$ cat src/rtl/load_store_unit.sv
// RV32I data-memory interface: turns core load/store requests into a req/gnt/rvalid
// word transaction with byte strobes, formats load data and stalls the core until done.
module load_store_unit #(
  parameter int unsigned TIMEOUT_CYCLES = 255
) (
  input  logic        clk_i,
  input  logic        rst_i,
  input  logic        req_i,
  input  logic        we_i,
  input  logic [2:0]  funct3_i,
  input  logic [31:0] addr_i,
  input  logic [31:0] wdata_i,
  output logic [31:0] rdata_o,
  output logic        stall_o,
  output logic        misaligned_o,
  output logic        bus_err_o,
  output logic        mem_req_o,
  output logic        mem_we_o,
  output logic [31:0] mem_addr_o,
  output logic [3:0]  mem_wstrb_o,
  output logic [31:0] mem_wdata_o,
  input  logic        mem_gnt_i,
  input  logic        mem_rvalid_i,
  input  logic [31:0] mem_rdata_i
);

  typedef enum logic [1:0] {IDLE, REQ, WAIT, DONE} state_t;

  localparam logic [15:0] TIMEOUT_LAST = 16'(TIMEOUT_CYCLES - 1);

  state_t      state_q, state_d;
  logic [31:0] addr_q, addr_d;
  logic        we_q, we_d;
  logic [2:0]  funct3_q, funct3_d;
  logic [31:0] wdata_q, wdata_d;
  logic [15:0] cnt_q, cnt_d;
  logic [31:0] rdata_q, rdata_d;
  logic        misaligned_q, misaligned_d;
  logic        bus_err_q, bus_err_d;
  logic        timeout;

  function automatic logic access_legal(input logic we, input logic [2:0] f3,
                                        input logic [1:0] off);
    logic ok;
    case (f3)
      3'b000:  ok = 1'b1;
      3'b001:  ok = ~off[0];
      3'b010:  ok = (off == 2'b00);
      3'b100:  ok = ~we;
      3'b101:  ok = ~we & ~off[0];
      default: ok = 1'b0;
    endcase
    return ok;
  endfunction

  function automatic logic [31:0] format_load(input logic [2:0] f3, input logic [1:0] off,
                                              input logic [31:0] word);
    logic [31:0] lane;
    logic [31:0] res;
    lane = word >> {off, 3'b000};
    case (f3)
      3'b000:  res = {{24{lane[7]}}, lane[7:0]};
      3'b001:  res = {{16{lane[15]}}, lane[15:0]};
      3'b100:  res = {24'h0, lane[7:0]};
      3'b101:  res = {16'h0, lane[15:0]};
      default: res = lane;
    endcase
    return res;
  endfunction

  assign timeout = (cnt_q == TIMEOUT_LAST);

  always_comb begin
    state_d      = state_q;
    addr_d       = addr_q;
    we_d         = we_q;
    funct3_d     = funct3_q;
    wdata_d      = wdata_q;
    cnt_d        = cnt_q;
    rdata_d      = rdata_q;
    misaligned_d = 1'b0;
    bus_err_d    = 1'b0;
    stall_o      = 1'b0;
    mem_req_o    = 1'b0;
    mem_we_o     = 1'b0;
    mem_addr_o   = 32'h0;
    mem_wstrb_o  = 4'b0000;
    mem_wdata_o  = 32'h0;

    case (state_q)
      IDLE: begin
        if (req_i) begin
          if (access_legal(we_i, funct3_i, addr_i[1:0])) begin
            stall_o  = 1'b1;
            addr_d   = addr_i;
            we_d     = we_i;
            funct3_d = funct3_i;
            wdata_d  = wdata_i;
            cnt_d    = 16'h0;
            state_d  = REQ;
          end else begin
            misaligned_d = 1'b1;
          end
        end
      end

      REQ: begin
        stall_o    = 1'b1;
        mem_req_o  = 1'b1;
        mem_we_o   = we_q;
        mem_addr_o = {addr_q[31:2], 2'b00};
        if (we_q) begin
          case (funct3_q[1:0])
            2'b00: begin
              mem_wstrb_o = 4'b0001 << addr_q[1:0];
              mem_wdata_o = {4{wdata_q[7:0]}};
            end
            2'b01: begin
              mem_wstrb_o = 4'b0011 << addr_q[1:0];
              mem_wdata_o = {2{wdata_q[15:0]}};
            end
            default: begin
              mem_wstrb_o = 4'b1111;
              mem_wdata_o = wdata_q;
            end
          endcase
        end
        cnt_d = cnt_q + 16'd1;
        // Completion is checked before timeout so a same-cycle response wins.
        if (mem_gnt_i && we_q) begin
          state_d = DONE;
        end else if (mem_gnt_i && mem_rvalid_i) begin
          rdata_d = format_load(funct3_q, addr_q[1:0], mem_rdata_i);
          state_d = DONE;
        end else if (timeout) begin
          bus_err_d = 1'b1;
          if (!we_q) rdata_d = 32'h0;
          state_d = DONE;
        end else if (mem_gnt_i) begin
          state_d = WAIT;
        end
      end

      WAIT: begin
        stall_o = 1'b1;
        cnt_d   = cnt_q + 16'd1;
        if (mem_rvalid_i) begin
          rdata_d = format_load(funct3_q, addr_q[1:0], mem_rdata_i);
          state_d = DONE;
        end else if (timeout) begin
          bus_err_d = 1'b1;
          rdata_d   = 32'h0;
          state_d   = DONE;
        end
      end

      default: state_d = IDLE;
    endcase
  end

  always_ff @(posedge clk_i) begin
    if (rst_i) begin
      state_q      <= IDLE;
      addr_q       <= 32'h0;
      we_q         <= 1'b0;
      funct3_q     <= 3'b000;
      wdata_q      <= 32'h0;
      cnt_q        <= 16'h0;
      rdata_q      <= 32'h0;
      misaligned_q <= 1'b0;
      bus_err_q    <= 1'b0;
    end else begin
      state_q      <= state_d;
      addr_q       <= addr_d;
      we_q         <= we_d;
      funct3_q     <= funct3_d;
      wdata_q      <= wdata_d;
      cnt_q        <= cnt_d;
      rdata_q      <= rdata_d;
      misaligned_q <= misaligned_d;
      bus_err_q    <= bus_err_d;
    end
  end

  assign rdata_o      = rdata_q;
  assign misaligned_o = misaligned_q;
  assign bus_err_o    = bus_err_q;

endmodule

$ cat config.mk
export PLATFORM = ihp-sg13g2
export DESIGN_NAME = load_store_unit
export DESIGN_NICKNAME = d
export VERILOG_FILES = /design/src/rtl/load_store_unit.sv
export SDC_FILE = /design/constraint.sdc
export NUM_CORES = 1
export LEC_CHECK = 0
export BUFFER_PORTS_ARGS = -buffer_cell sg13g2_buf_2
export CORE_MARGIN = 18
export CORE_UTILIZATION = 58
export CTS_CLUSTER_DIAMETER = 80
export DETAILED_ROUTE_END_ITERATION = 10
export GPL_TIMING_DRIVEN = 0
export PLACE_DENSITY = 0.88
export RECOVER_POWER = 25
export SYNTH_ARGS = -nofsm -noshare
export SYNTH_HDL_FRONTEND = slang
export SYNTH_SLANG_ARGS = --single-unit
$ cat constraint.sdc
create_clock -name clk_i -period 4.4 [get_ports clk_i]
set_clock_uncertainty 0.15 [all_clocks]
set_input_delay 0 -clock clk_i [delete_from_list [all_inputs] [get_ports clk_i]]
set_output_delay 0 -clock clk_i [all_outputs]
set_load 0.02 [all_outputs]
== Word-level counts from Yosys, hierarchy flattened ==
Cells that the tools add are included.

* Add/sub/neg operators: 1
* Equal/unequal tests: 18
* Shifts and indexed selects: 3
* Mux-type cells: 41
* Bitwise gates (word level): 5
* Reduce and logical (&&, ||, !) cells: 15

{| class="wikitable"
|+ Operators by type and width
! cell !! number
|-
| 32-bit two-way mux || 9
|-
| 32-bit one-hot mux with 2 select lines || 2
|-
| 32-bit one-hot mux with 4 select lines || 1
|-
| 16-bit two-way mux || 2
|-
| 16-bit one-hot mux with 2 select lines || 1
|-
| 32-bit by 5-bit >> shifter with 32-bit output || 1
|-
| 16-bit by 1-bit adder with 16-bit output, second input constant || 1
|-
| 16-bit by 8-bit == test with 1-bit output, second input constant || 1
|-
| 2-bit two-way mux || 8
|-
| 3-bit == test, second input constant || 4
|-
| 1-bit two-way mux || 11
|-
| 3-bit inequality test, second input constant || 3
|-
| 4-bit two-way mux || 2
|-
| 4-bit one-hot mux with 2 select lines || 1
|-
| 3-bit by 1-bit == test with 1-bit output, second input constant || 2
|-
| 2-bit logical NOT || 3
|-
| 3-bit logical NOT || 2
|-
| 2-bit inequality test, second input constant || 3
|-
| 2-bit one-hot mux with 3 select lines || 1
|-
| 3-bit AND reduction || 2
|-
| 5-bit inequality test, second input constant || 1
|-
| 1-bit one-hot mux with 5 select lines || 1
|-
| 5-bit AND reduction || 1
|-
| 2-bit by 1-bit == test with 1-bit output, second input constant || 2
|-
| 12 further kinds || 18
|}

* Register bits after elaboration: 120
* Input port bits: 105
* Output and inout bits: 105
* Word-level logic and storage cells: 92

== Logic depth before layout (Yosys ltp) ==
Gate-level depths: netlist of run 1.

* Depth after elaboration: 8
* Gate-level depth with buffers: 9
* Depth with buffers taken out: 6

== Worst setup path after synthesis of run 1 ==
OpenSTA, ideal clock, no wires.

* Kind: flip-flop to flip-flop
* From: register cnt_q[6]
* To: register rdata_q[1], in the netlist rdata_o[1]
* Arrival time: 1142 ps
* Data required time: 4128 ps
* Setup slack: 2986 ps
* Stages on the path, launching flop included: 7
* Clock period less this slack: 1414 ps
* Path through: dfrbpq_1 nand4_1 nor4_2 nand4_1 a22oi_1 buf_8 mux2_1

* Word-level cells in the longest chain between the ends: 3
* Elaborated cells between the ends (all ways): 4
* Classes of those cells: eq/ne (3); reduce/logical (1)

{| class="wikitable"
|+ RTL lines
! what !! line !! RTL
|-
| from (decl) || 36 || <nowiki>logic [15:0] cnt_q, cnt_d;</nowiki>
|-
| from (signal assigned) || 178 || <nowiki>cnt_q <= cnt_d;</nowiki>
|-
| 16-bit by 8-bit == test with 1-bit output (*) || 71 || <nowiki>assign timeout = (cnt_q == TIMEOUT_LAST);</nowiki>
|-
| 3-bit inequality test (no source line) || -- ||
|-
| 5-bit AND reduction (no source line) (*) || -- ||
|-
| to (signal assigned) || 179 || <nowiki>rdata_q <= rdata_d;</nowiki>
|-
| to (decl) || 37 || <nowiki>logic [31:0] rdata_q, rdata_d;</nowiki>
|}

Every way passes the cells marked *; elsewhere a longest branch is shown, timed or not.
A chain may end at the register's enable or synchronous reset.

== Worst setup path in the final report of run 1 ==
* From: register addr_q[1]
* To: register rdata_q[4], in the netlist rdata_o[4]

* Word-level cells in the longest chain between the ends: 5
* Elaborated cells between the ends (all ways): 6
* Classes of those cells: shift (1); mux (5)

{| class="wikitable"
|+ RTL lines
! what !! line !! RTL
|-
| from (decl) || 32 || <nowiki>logic [31:0] addr_q, addr_d;</nowiki>
|-
| from (signal assigned) || 174 || <nowiki>addr_q <= addr_d;</nowiki>
|-
| 32-bit by 5-bit >> shifter with 32-bit output (*) || 60 || <nowiki>lane = word >> {off, 3'b000};</nowiki>
|-
| 32-bit one-hot mux with 4 select lines (*) || 61 || <nowiki>case (f3)</nowiki>
|-
| 32-bit two-way mux || 132 || <nowiki>end else if (mem_gnt_i && mem_rvalid_i) begin</nowiki>
|-
| 32-bit two-way mux || 130 || <nowiki>if (mem_gnt_i && we_q) begin</nowiki>
|-
| 32-bit one-hot mux with 2 select lines (*) || 90 || <nowiki>case (state_q)</nowiki>
|}

Every way passes the cells marked *; elsewhere a longest branch is shown, timed or not. The select of a mux whose other input is x is not followed.

==> metrics.md, run 1 <==
| Metric | Value |
|---|---|
| CTS root buf | `buf_8` |
| Post_cts resized | `0` |
| Unrepaired setup endpoints after global routing | `false` |
| GPL Wtd Cong | `approximately 0.57` |
| Commonest non-fill, non-tap cell in the layout | `nand2_1` |
| WS Path Type | `reg -> reg` |
| Synth cell types | `32` |
| Period minus WS final | `between 2 and 2.5 ns` |
| Metal4 Wirelength | `roughly 8000 microns` |
| Status | `complete, but fails checks` |
| Overall Global Routing Usage | `0.184` |
| Sequential-to-total area share from yosys stat | `0.477` |
| R2r startpoint | `addr_q[1]` |
| Vias in the first global route | `approximately 8.6k` |
| TritonCTS clock tree | `built` |
| Routed Metal2 length | `roughly 21000 microns` |
| Min-delay worst type | `in -> reg` |
| Post-Route WL | `roughly 46000 microns` |
| CTS Buf Count | `49` |
| Max-cap violation count | `0` |
| Power per cell area | `192 nW/um^2` |
| WP data arrival | `around 2.4 ns` |
| Clock sink count | `120` |
| ANT cells | `0` |
| Cell area after synthesis | `roughly 12000 sq um` |
| Via density | `about 6.4` |
| Startpoint Class | `flip-flop` |
| Worst-path maximum fanout | `8` |
| Crit path to | `rdata_o[4]` |
| Tapcell Cnt | `0` |
| Ratio of cells with drive above 1 in the final layout | `0.167` |
| Pwr Total | `3580 uW` |
| # DRC | `0` |
| Die H | `182 microns` |
| TritonRoute pass-1 iters | `5` |
| Failing checks | `fanout limit` |
| WL Metal3 | `roughly 16000 microns` |
| Multi-input combinational cell area | `approximately 5600 sq um` |
| Worst Setup SP | `addr_q[1]` |
| Worst-margin pin slew | `~0.36 ns` |
| Final Hold Viols | `0` |
| Post-synthesis register bit count | `120` |
| Final Setup Violations | `0` |
| Mean Syn Cell Area | `14.6 sq um` |
| Max-slew violations | `0` |
| VDD IR max | `approximately 0.0040 V` |
| FP Rows | `38` |
| Grt ovf | `0` |
| CP endpoint kind | `flip-flop` |
| Max_slew headroom | `0.858` |
| Mapped Cells | `roughly 840` |
| Register-to-Register Path Depth | `10` |
| First-pass GRT wire length | `67600 microns` |
| Initial antenna violation count | `0` |
| Largest net degree at the start of global routing | `17` |
| Initial Util | `0.590` |
| DR WL/cell | `around 33 microns` |
| Worst path required time | `roughly 4.5 ns` |
| Setup TNS | `0 ns` |
| Pins over their fanout limit | `1` |
| # H-tree levels | `5` |
| HPWL after DPL | `24900 microns` |
| Synth warn | `1` |
| Core Box Area | `about 21000 sq um` |
| Area Growth Syn to Fin | `51.5%` |
| Most frequent cells in the layout | `nand2_1 (200), buf_2 (177), buf_1 (156)` |
| Crit share post-route | `0.517` |
| Antenna viol nets, final | `0` |
| Filler cells | `~580` |
| Leakage power | `0.330 uW` |
| Top Ports | `210` |
| Die W | `182 microns` |
| Port bufs | `206` |
| CTS Buffer Depth | `3` |
| Max Freq | `0.440 GHz` |
| Final net count | `around 1.5k` |
| Clock latency on the worst-skew pair | `~0.36 ns` |
| Worst-path clk slew | `around 0.020 ns` |
| R2R Setup Slk | `between 2 and 2.5 ns` |
| Vias | `8890` |
| Initial DRC count | `around 1.1k` |
| Reg area | `5880 sq um` |
| RR Endpoint | `rdata_o[4]` |
| Die area | `33100 sq um` |
-- report_power, final --
group / internal (uW) / switching [uW]
Sequential: 1560 / 27.3
Clock: 1080 / 472
Combinational: 185 / 259
Total: 2820 / 759
-- sequential cells by signal, indices dropped and copies added (netlist names) --
register and cells:
wdata_q 32, state_q 2, we_q 1, cnt_q 16, addr_q 32, funct3_q 3
misaligned_o 1, bus_err_o 1, rdata_o 32
-- how the worst min path moves through the flow --
| stage | from | to | slack [ns] | cells after the start |
|---|---|---|---|---|
| floorplan | addr_i[0] | addr_q[0] | -0.04 | 2 |
| global placement | addr_i[17] | addr_q[17] | 0.02 | 3 |
| detailed placement | addr_i[15] | addr_q[15] | 0.02 | 3 |
| CTS | wdata_i[9] | wdata_q[9] | 0.00002 | 4 |
| global route | addr_i[16] | addr_q[16] | 0.03 | 4 |
| finish | addr_i[6] | addr_q[6] | 0.04 | 4 |
-- routing by layer --
| layer | part of all wire | up-vias | GRT usage |
|---|---|---|---|
| Metal5 | 0.00099 | - | 0 |
| Metal4 | 0.18 | 15 | 0.0661 |
| Metal3 | 0.36 | 907 | 0.224 |
| Metal2 | 0.46 | 4108 | 0.489 |
| Metal1 | - | 3860 | - |
-- through the flow --
step	hold WS (ns)	worst slack (ns)	util	area (sq um)	std cells
floorplan	-0.0442	2.99	-	13200	963
global placement	0.0198	2.76	0.722	15100	1169
detailed placement	0.0197	2.58	0.741	15500	1225
CTS	0.0000167	2.28	0.898	18800	1388
global route	0.0300	2.02	0.895	18700	1388
finish	0.0390	2.12	0.895	18700	1388
-- logic make-up after synthesis --
kind of cell,count (synthesis),synth area share
multiplexers,34,0.0516
buffers and inverters,108,0.0688
AO/OA/AOI/OAI,197,0.147
AND/OR/NAND/NOR,380,0.252
XOR/XNOR,2,0.00235
flip-flops,120,0.477
other,2,0.00118
-- cells in the mapped netlist --
cell type | instances | share of area
nor2b_1 | 16 | 0.012
nor2_1 | 42 | 0.025
nor4_1 | 12 | 0.011
buf_1 | 62 | 0.036
nand2b_2 | 1 | 0.0012
nand2_1 | 200 | 0.12
and2_1 | 61 | 0.045
a22oi_1 | 12 | 0.011
or3_1 | 2 | 0.0021
xnor2_1 | 1 | 0.0012
nand4_1 | 6 | 0.0053
buf_16 | 2 | 0.0074
or4_1 | 3 | 0.0035
xor2_1 | 1 | 0.0012
dfrbpq_1 | 120 | 0.48
nor4_2 | 1 | 0.0018
nor3_1 | 10 | 0.0074
or2_1 | 2 | 0.0015
buf_2 | 9 | 0.0066
inv_1 | 33 | 0.015
nand3_1 | 6 | 0.0044
nand2b_1 | 11 | 0.0081
mux2_1 | 33 | 0.049
mux4_1 | 1 | 0.0031
o21ai_1 | 63 | 0.046
tiehi | 1 | 0.00059
a221oi_1 | 1 | 0.0012
a21oi_1 | 121 | 0.089
tielo | 1 | 0.00059
and4_1 | 2 | 0.0024
buf_8 | 2 | 0.0038
nand3b_1 | 5 | 0.0051
-- cell type report --
| type | count | area share |
|---|---|---|
| Inverter | 33 | 0.00961 |
| Clock buffer | 49 | 0.0805 |
| Timing Repair Buffer | 368 | 0.211 |
| Sequential cell | 120 | 0.315 |
| Clock inverter | 8 | 0.00233 |
| Tie cell | 122 | 0.0474 |
| Multi-Input combinational cell | 613 | 0.299 |
| Buffer | 75 | 0.0356 |
-- critical path, cell delays in order, from the launching register on --
cell           delay [ns]
dfrbpq_1             0.16
buf_1                0.16
buf_2                0.15
buf_1                0.23
buf_1                0.19
buf_1                0.25
mux2_1               0.22
nor2_1               0.06
nor4_1               0.05
dlygate4sd3_1        0.40
mux2_1               0.13
-- what timing repair did --
| action | 4_1_cts | 5_1_grt |
|---|---|---|
| endpoints found under the setup margin | 0 | 0 |
| hold buffers | 106 | 0 |
| setup buffers | 0 | 0 |
| hold endpoints to repair | 109 | 0 |
(Power assumes the default switching activity.)
==> run 2, diff against run 1 <==
--- a/config.mk
+++ b/config.mk
@@ -5,13 +5,14 @@
 export SDC_FILE = /design/constraint.sdc
 export NUM_CORES = 1
 export LEC_CHECK = 0
+export ABC_AREA = 1
 export BUFFER_PORTS_ARGS = -buffer_cell sg13g2_buf_2
 export CORE_MARGIN = 18
-export CORE_UTILIZATION = 58
+export CORE_UTILIZATION = 54
 export CTS_CLUSTER_DIAMETER = 80
 export DETAILED_ROUTE_END_ITERATION = 10
 export GPL_TIMING_DRIVEN = 0
-export PLACE_DENSITY = 0.88
+export PLACE_DENSITY = 0.82
 export RECOVER_POWER = 25
 export SYNTH_ARGS = -nofsm -noshare
 export SYNTH_HDL_FRONTEND = slang
==> constraint.sdc (replaced) <==
create_clock -name clk_i -period 2.25 [get_ports clk_i]
set_clock_uncertainty 0.15 [all_clocks]
set_input_delay 0 -clock clk_i [delete_from_list [all_inputs] [get_ports clk_i]]
set_output_delay 0 -clock clk_i [all_outputs]
set_load 0.02 [all_outputs]
==> run 2 against run 1 <==
Effect of this change:
- the run still ends with fanout limit unresolved
- combinational power grew to 5.3 times the previous value
- clock-buffer cell count unchanged
- critical path depth rose by 2
- core utilization decreased by 5.4 points
- worst hold slack worse by 0.018 ns
- worst setup slack got worse by 2.0 ns
- first-iteration DRC count shrank 26%
- final area is 3.8% higher
- largest cell class unchanged
- highest routed layer unchanged
==> metrics.md, run 2 <==
| Metric | Value |
|---|---|
| Placed instance area | `15900 sq um (was 15500 sq um)` |
| Design Area, Final | `19400 sq um (was 18700 sq um)` |
| Pwr Total | `9020 uW (was 3580 uW)` |
| Metal3 Resource Use GR | `0.206 (was 0.224)` |
| First-pass GRT wire length | `60100 microns (was 67600 microns)` |
| VDD IR max | `0.0102 V (was 0.00396 V)` |
| Peak-usage layer in the global routing report | `Metal2 (unchanged)` |
| Worst path required time | `2.35 ns (was 4.49 ns)` |
| R2R Setup Slk | `0.09 ns (was 2.12 ns)` |
| Register-to-Register Path Depth | `12 (was 10)` |
| Vias in the first global route | `8535 (was 8556)` |
| TritonRoute pass-1 iters | `5 (unchanged)` |
| ANT cells | `0 (unchanged)` |
| Crit path to | `rdata_o[3] (was rdata_o[4])` |
| Max_slew headroom | `0.905 (was 0.858)` |
| Die W | `189 microns (was 182 microns)` |
| Ratio of cells with drive above 1 in the final layout | `0.168 (was 0.167)` |
| Worst-path maximum fanout | `8 (unchanged)` |
| Mean Syn Cell Area | `13.1 sq um (was 14.6 sq um)` |
| Leakage power | `0.400 uW (was 0.330 uW)` |
| Startpoint Class | `flip-flop (unchanged)` |
| RR Endpoint | `rdata_o[3] (was rdata_o[4])` |
| Worst-path clk slew | `0.02 ns (about the same)` |
| Setup TNS | `0 ns (unchanged)` |
| Largest net degree at the start of global routing | `17 (unchanged)` |
| DR WL/cell | `25.4 microns (was 32.8 microns)` |
| Filler cells | `868 (was 581)` |
| Vias | `8726 (was 8890)` |
| # H-tree levels | `5 (unchanged)` |
| Initial DRC count | `798 (was 1073)` |
| GR Util Metal4 | `0.0147 (was 0.0661)` |
| R2r startpoint | `addr_q[1] (unchanged)` |
| Synth warn | `1 (unchanged)` |
| Sequential-to-total area share from yosys stat | `0.463 (was 0.477)` |
| CP endpoint kind | `flip-flop (unchanged)` |
| Initial antenna violation count | `0 (unchanged)` |
| Yosys top cell by area | `dfrbpq_1 (unchanged)` |
| CTS root buf | `buf_8 (unchanged)` |
| Die area | `35900 sq um (was 33100 sq um)` |
| Worst Setup SP | `addr_q[1] (unchanged)` |
| Synth cell types | `28 (was 32)` |
| CTS Buf Count | `49 (unchanged)` |
| Post-synth top area share | `0.463 (was 0.477)` |
| Period minus WS final | `2.16 ns (was 2.28 ns)` |
| Final Hold Viols | `0 (unchanged)` |
| Min-delay worst type | `in -> reg (unchanged)` |
| Die H | `189 microns (was 182 microns)` |
| Pre-CTS setup slack | `0.249 ns (was 2.58 ns)` |
| Multi-input combinational cell area | `5470 sq um (was 5590 sq um)` |
| Crit share post-route | `0.961 (was 0.517)` |
| Setup WS post-layout | `0.0883 ns (was 2.12 ns)` |
| Post-synthesis register bit count | `120 (unchanged)` |
| Reg area | `5880 sq um (unchanged)` |
| Hold WS | `0.0211 ns (was 0.0390 ns)` |
| Commonest non-fill, non-tap cell in the layout | `buf_2 (was nand2_1)` |
| HPWL after DPL | `26800 microns (was 24900 microns)` |
| Power per cell area | `465 nW/um^2 (was 192 nW/um^2)` |
| Top post-synthesis cells by count | `nor2_1 (158), nand2_1 (156), dfrbpq_1 (120), inv_1 (119), a21oi_1 (107) (was nand2_1 (200), a21oi_1 (121), dfrbpq_1 (120), o21ai_1 (63), buf_1 (62))` |
| Port bufs | `206 (unchanged)` |
| WS Path Type | `reg -> reg (unchanged)` |
| Clock latency on the worst-skew pair | `0.38 ns (was 0.36 ns)` |
| TritonCTS clock tree | `built (unchanged)` |
| Antenna viol nets, final | `0 (unchanged)` |
| Final net count | `1641 (was 1487)` |
| Metal2 Usage GRT | `0.385 (was 0.489)` |
| Initial Util | `0.550 (was 0.590)` |
| Core Box Area | `23100 sq um (was 20900 sq um)` |
| FP Rows | `40 (was 38)` |
| Overall Global Routing Usage | `0.146 (was 0.184)` |
| Max-slew violations | `0 (unchanged)` |
| Clock sink count | `120 (unchanged)` |
| CTS Buffer Depth | `3 (unchanged)` |
| GPL Wtd Cong | `0.598 (was 0.572)` |
| Status | `complete, but fails checks (unchanged)` |
| Worst-margin pin slew | `0.238 ns (was 0.356 ns)` |
| Failing checks | `fanout limit (unchanged)` |
| Pins over their fanout limit | `1 (unchanged)` |
| WP data arrival | `2.26 ns (was 2.37 ns)` |
| Most frequent cells in the layout | `buf_2 (187), nor2_1 (159), nand2_1 (156) (was nand2_1 (200), buf_2 (177), buf_1 (156))` |
| Top Ports | `210 (unchanged)` |
| # DRC | `0 (unchanged)` |
| Cell area after synthesis | `12700 sq um (was 12300 sq um)` |
| Main synth FF type | `dfrbpq_1 (unchanged)` |
| Max-cap violation count | `0 (unchanged)` |
| Mapped Cells | `972 (was 843)` |
| Grt ovf | `0 (unchanged)` |
| Most frequent cell after synthesis | `nor2_1 (was nand2_1)` |
| Post-Route WL | `39200 microns (was 45600 microns)` |
| Via density | `5.66 (was 6.40)` |
| Final Setup Violations | `0 (unchanged)` |
| Area Growth Syn to Fin | `52.8% (was 51.5%)` |
| Area contributors post-synth | `dfrbpq_1 (46%), nor2_1 (9.0%), nand2_1 (8.9%), a21oi_1 (7.6%), o21ai_1 (6.8%) (was dfrbpq_1 (48%), nand2_1 (12%), a21oi_1 (8.9%), mux2_1 (4.9%), o21ai_1 (4.6%))` |
| Unrepaired setup endpoints after global routing | `false (unchanged)` |
| Tapcell Cnt | `0 (unchanged)` |
| Max Freq | `0.463 GHz (was 0.440 GHz)` |
[run 2: worst max-delay path, cell delays in order (launching register included)]
cell and delay [ns]:
dfrbpq_1 0.17, buf_2 0.09, buf_4 0.11, buf_1 0.19, nor2_1 0.08, buf_1 0.11
a22oi_1 0.08, dlygate4sd3_1 0.39, nand3_1 0.11, dlygate4sd3_1 0.42, nand3_1 0.05, nand2_1 0.05
nor2_1 0.06
[run 2: cell families after synthesis]
family / synth area share
AO/OA/AOI/OAI: 0.161
buffers and inverters: 0.105
flip-flops: 0.463
other: 0.00114
AND/OR/NAND/NOR: 0.270
[run 2: worst min path at each step]
stage                               start  cells after the start            to
final                     mem_rdata_i[17]                      9   rdata_o[17]
after global routing      mem_rdata_i[16]                      9   rdata_o[16]
after CTS                 mem_rdata_i[18]                      8    rdata_o[2]
after detailed placement      wdata_i[24]                      3   wdata_q[24]
after global placement        wdata_i[10]                      3   wdata_q[10]
after floorplan                     req_i                      2  misaligned_o
[run 2: repair_timing]
item	in CTS	in global routing
setup buffers	0	0
hold buffers	123	0
resized for setup	0	9
setup endpoints to repair	0	4
hold endpoints to repair	108	0
[run 2: where the power goes]
group	internal (uW)	switching, uW
sequential	3530	153
combinational	946	1430
clock	2110	847
[run 2: final cells by class]
class,count,area share
Timing Repair Buffer,393,0.221
Tie cell,122,0.0456
Clock inverter,8,0.00224
Sequential cell,120,0.303
Multi-Input combinational cell,655,0.282
Clock buffer,49,0.0775
Buffer,72,0.0337
Inverter,123,0.0353
[run 2: stage by stage]
stage | util | instances
finish | 0.841 | 1542
global route | 0.841 | 1542
CTS | 0.843 | 1543
detailed placement | 0.689 | 1363
global placement | 0.669 | 1298
floorplan | - | 1092
[run 2: per-layer routing]
metal   share of wire  vias to the layer above  wire [microns]
Metal1              -                     4228               -
Metal2           0.50                     3936           19700
Metal3           0.40                      552           15800
Metal4          0.091                       10            3570
Metal5         0.0019                        -              75
==> run 3, diff against run 2 <==
--- a/config.mk
+++ b/config.mk
@@ -12,7 +12,7 @@
 export CTS_CLUSTER_DIAMETER = 80
 export DETAILED_ROUTE_END_ITERATION = 10
 export GPL_TIMING_DRIVEN = 0
-export PLACE_DENSITY = 0.82
+export PLACE_DENSITY = 0.84
 export RECOVER_POWER = 25
 export SYNTH_ARGS = -nofsm -noshare
 export SYNTH_HDL_FRONTEND = slang
==> run 3 against run 2 <==
Effect of this change:
- the flow still finishes with violations (fanout limit)
- worst setup slack worse by 0.0044 ns
- critical path depth down 1
- die area unchanged
- sequential power about the same
- critical endpoint is now rdata_o[6]
- largest power group unchanged
==> metrics.md, run 3 (same netlist as run 2, synthesis figures left out) <==
| Metric | Value |
|---|---|
| Die area | `35900 sq um (unchanged)` |
| First-pass GRT wire length | `63500 microns (was 60100 microns)` |
| Pre-CTS setup slack | `0.277 ns (was 0.249 ns)` |
| Crit path largest cell delay | `0.38 ns (was 0.42 ns)` |
| Tapcell Cnt | `0 (unchanged)` |
| FP Rows | `40 (unchanged)` |
| Leakage power | `0.403 uW (was 0.400 uW)` |
| Metal4 Wirelength | `4920 microns (was 3570 microns)` |
| # DRC | `0 (unchanged)` |
| HPWL after DPL | `26600 microns (was 26800 microns)` |
| Routed Metal2 length | `20700 microns (was 19700 microns)` |
| Worst-margin pin slew | `0.251 ns (was 0.238 ns)` |
| Setup WS post-layout | `0.0839 ns (was 0.0883 ns)` |
| Antenna viol nets, final | `0 (unchanged)` |
| Via density | `5.86 (was 5.66)` |
| Max Freq | `0.462 GHz (was 0.463 GHz)` |
| Largest net degree at the start of global routing | `17 (unchanged)` |
| GPL Wtd Cong | `0.595 (was 0.598)` |
| Crit-path leading delay family | `buffers and inverters (unchanged)` |
| WL Metal3 | `16200 microns (was 15800 microns)` |
| TritonRoute pass-1 iters | `5 (unchanged)` |
| CTS root buf | `buf_8 (unchanged)` |
| Multi-input combinational cell area | `5480 sq um (was 5470 sq um)` |
| Final net count | `1646 (was 1641)` |
| Cell-by-cell trace of the critical path | `buf_2 > buf_4 > buf_1 > buf_1 > buf_2 > a21oi_1 > dlygate4sd3_1 > a21o_1 > dlygate4sd3_1 > a21oi_1 > nor2_1 (was buf_2 > buf_4 > buf_1 > nor2_1 > buf_1 > a22oi_1 > dlygate4sd3_1 > nand3_1 > dlygate4sd3_1 > nand3_1 > nand2_1 > nor2_1)` |
| Initial antenna violation count | `0 (unchanged)` |
| Unrepaired setup endpoints after global routing | `false (unchanged)` |
| Max-cap violation count | `0 (unchanged)` |
| Crit share post-route | `0.963 (was 0.961)` |
| Placed instance area | `15900 sq um (unchanged)` |
| WS Path Type | `reg -> reg (unchanged)` |
| Filler cells | `848 (was 868)` |
| TritonCTS clock tree | `built (unchanged)` |
| Overall Global Routing Usage | `0.156 (was 0.146)` |
| WP data arrival | `2.27 ns (was 2.26 ns)` |
| Hold WS | `0.0315 ns (was 0.0211 ns)` |
| Final Setup Violations | `0 (unchanged)` |
| Die W | `189 microns (unchanged)` |
| Vias in the first global route | `8654 (was 8535)` |
| Max stage delay cell, worst path | `dlygate4sd3_1 (unchanged)` |
| Design Area, Final | `19500 sq um (was 19400 sq um)` |
| Port bufs | `206 (unchanged)` |
| Worst-path clk slew | `0.02 ns (about the same)` |
| CP Buf/Inv Count | `7 (was 6)` |
| # Post-CTS Setup Buffers | `0 (unchanged)` |
| Power per cell area | `466 nW/um^2 (was 465 nW/um^2)` |
| Post-Route WL | `41900 microns (was 39200 microns)` |
| CP endpoint kind | `flip-flop (unchanged)` |
| Area Growth Syn to Fin | `53.3% (was 52.8%)` |
| Period minus WS final | `2.17 ns (was 2.16 ns)` |
| Grt ovf | `0 (unchanged)` |
| Pwr Total | `9080 uW (was 9020 uW)` |
| Top Ports | `210 (unchanged)` |
| CTS Buf Count | `49 (unchanged)` |
| Reg area | `5880 sq um (unchanged)` |
| Clock sink count | `120 (unchanged)` |
| Startpoint Class | `flip-flop (unchanged)` |
| Ratio of cells with drive above 1 in the final layout | `0.164 (was 0.168)` |
| Vias | `9064 (was 8726)` |
| Max_slew headroom | `0.900 (was 0.905)` |
| Die H | `189 microns (unchanged)` |
| Core Box Area | `23100 sq um (unchanged)` |
| Initial DRC count | `813 (was 798)` |
| Worst path required time | `2.36 ns (was 2.35 ns)` |
| Status | `complete, but fails checks (unchanged)` |
| VDD IR max | `0.0118 V (was 0.0102 V)` |
| Commonest non-fill, non-tap cell in the layout | `buf_2 (unchanged)` |
| Min-delay worst type | `in -> reg (unchanged)` |
| Initial Util | `0.550 (unchanged)` |
| Failing checks | `fanout limit (unchanged)` |
| Final Hold Viols | `0 (unchanged)` |
| Pins over their fanout limit | `1 (unchanged)` |
| Most frequent cells in the layout | `buf_2 (184), nor2_1 (158), nand2_1 (156) (was buf_2 (187), nor2_1 (159), nand2_1 (156))` |
| # H-tree levels | `5 (unchanged)` |
| DR WL/cell | `27.1 microns (was 25.4 microns)` |
| Clock latency on the worst-skew pair | `0.37 ns (was 0.38 ns)` |
| CTS Buffer Depth | `3 (unchanged)` |
| Setup TNS | `0 ns (unchanged)` |
| ANT cells | `0 (unchanged)` |
| Worst-path maximum fanout | `8 (unchanged)` |
| Max-slew violations | `0 (unchanged)` |
==> run 3: cell types whose count changed in the layout (fill, tap and decap cells not counted) <==
cell / before / now
nor2_1: 159 / 158
buf_1: 144 / 150
nor2_2: 4 / 5
buf_2: 187 / 184
buf_4: 9 / 6
dlygate4sd3_1: 122 / 127
==> run 3: layer usage <==
layer	part of all wire	global-route usage	up-vias
Metal1	-	-	4243
Metal4	0.12	0.0298	15
Metal3	0.39	0.209	695
Metal5	0.0022	0	-
Metal2	0.49	0.415	4111
==> run 3: path summary, 6_finish.rpt <==
path / depth (start not counted) / slack (ns) / end / startpoint
worst max-delay path: 11 / 0.08 / rdata_o[6] / addr_q[1]
worst min-delay path: 4 / 0.03 / wdata_q[20] / wdata_i[20]
worst max register to register: 11 / 0.08 / rdata_o[6] / addr_q[1]
worst min register to register: 2 / 0.14 / cnt_q[7] / cnt_q[7]
==> run 3: final cells by class <==
cell class / count / area share
Sequential cell: 120 / 0.302
Multi-Input combinational cell: 655 / 0.281
Timing Repair Buffer: 398 / 0.223
Clock buffer: 49 / 0.0773
Tie cell: 122 / 0.0455
Inverter: 123 / 0.0351
Buffer: 72 / 0.0330
Clock inverter: 8 / 0.00224
==> run 3: timing repair <==
action	CTS	global route
hold buffers	127	0
endpoints found under the setup margin	0	1
gates resized for setup	0	3
endpoints found under the hold margin	106	0
==> run 3: worst min-delay path: cells and delay by family <==
family / cells / cell delay (ns)
compound gates: 1 / 0.05
buf+inv: 3 / 0.46
==> run 3: power breakdown <==
group | switching, uW | internal, uW
logic | 1450 | 937
clock network | 883 | 2120
registers | 162 | 3530
total | 2490 | 6580
==> run 3: metrics by stage <==
step,utilization,instances
after floorplan,-,1092
after global placement,0.669,1298
after detailed placement,0.689,1363
after CTS,0.846,1547
after global routing,0.843,1547
final,0.843,1547
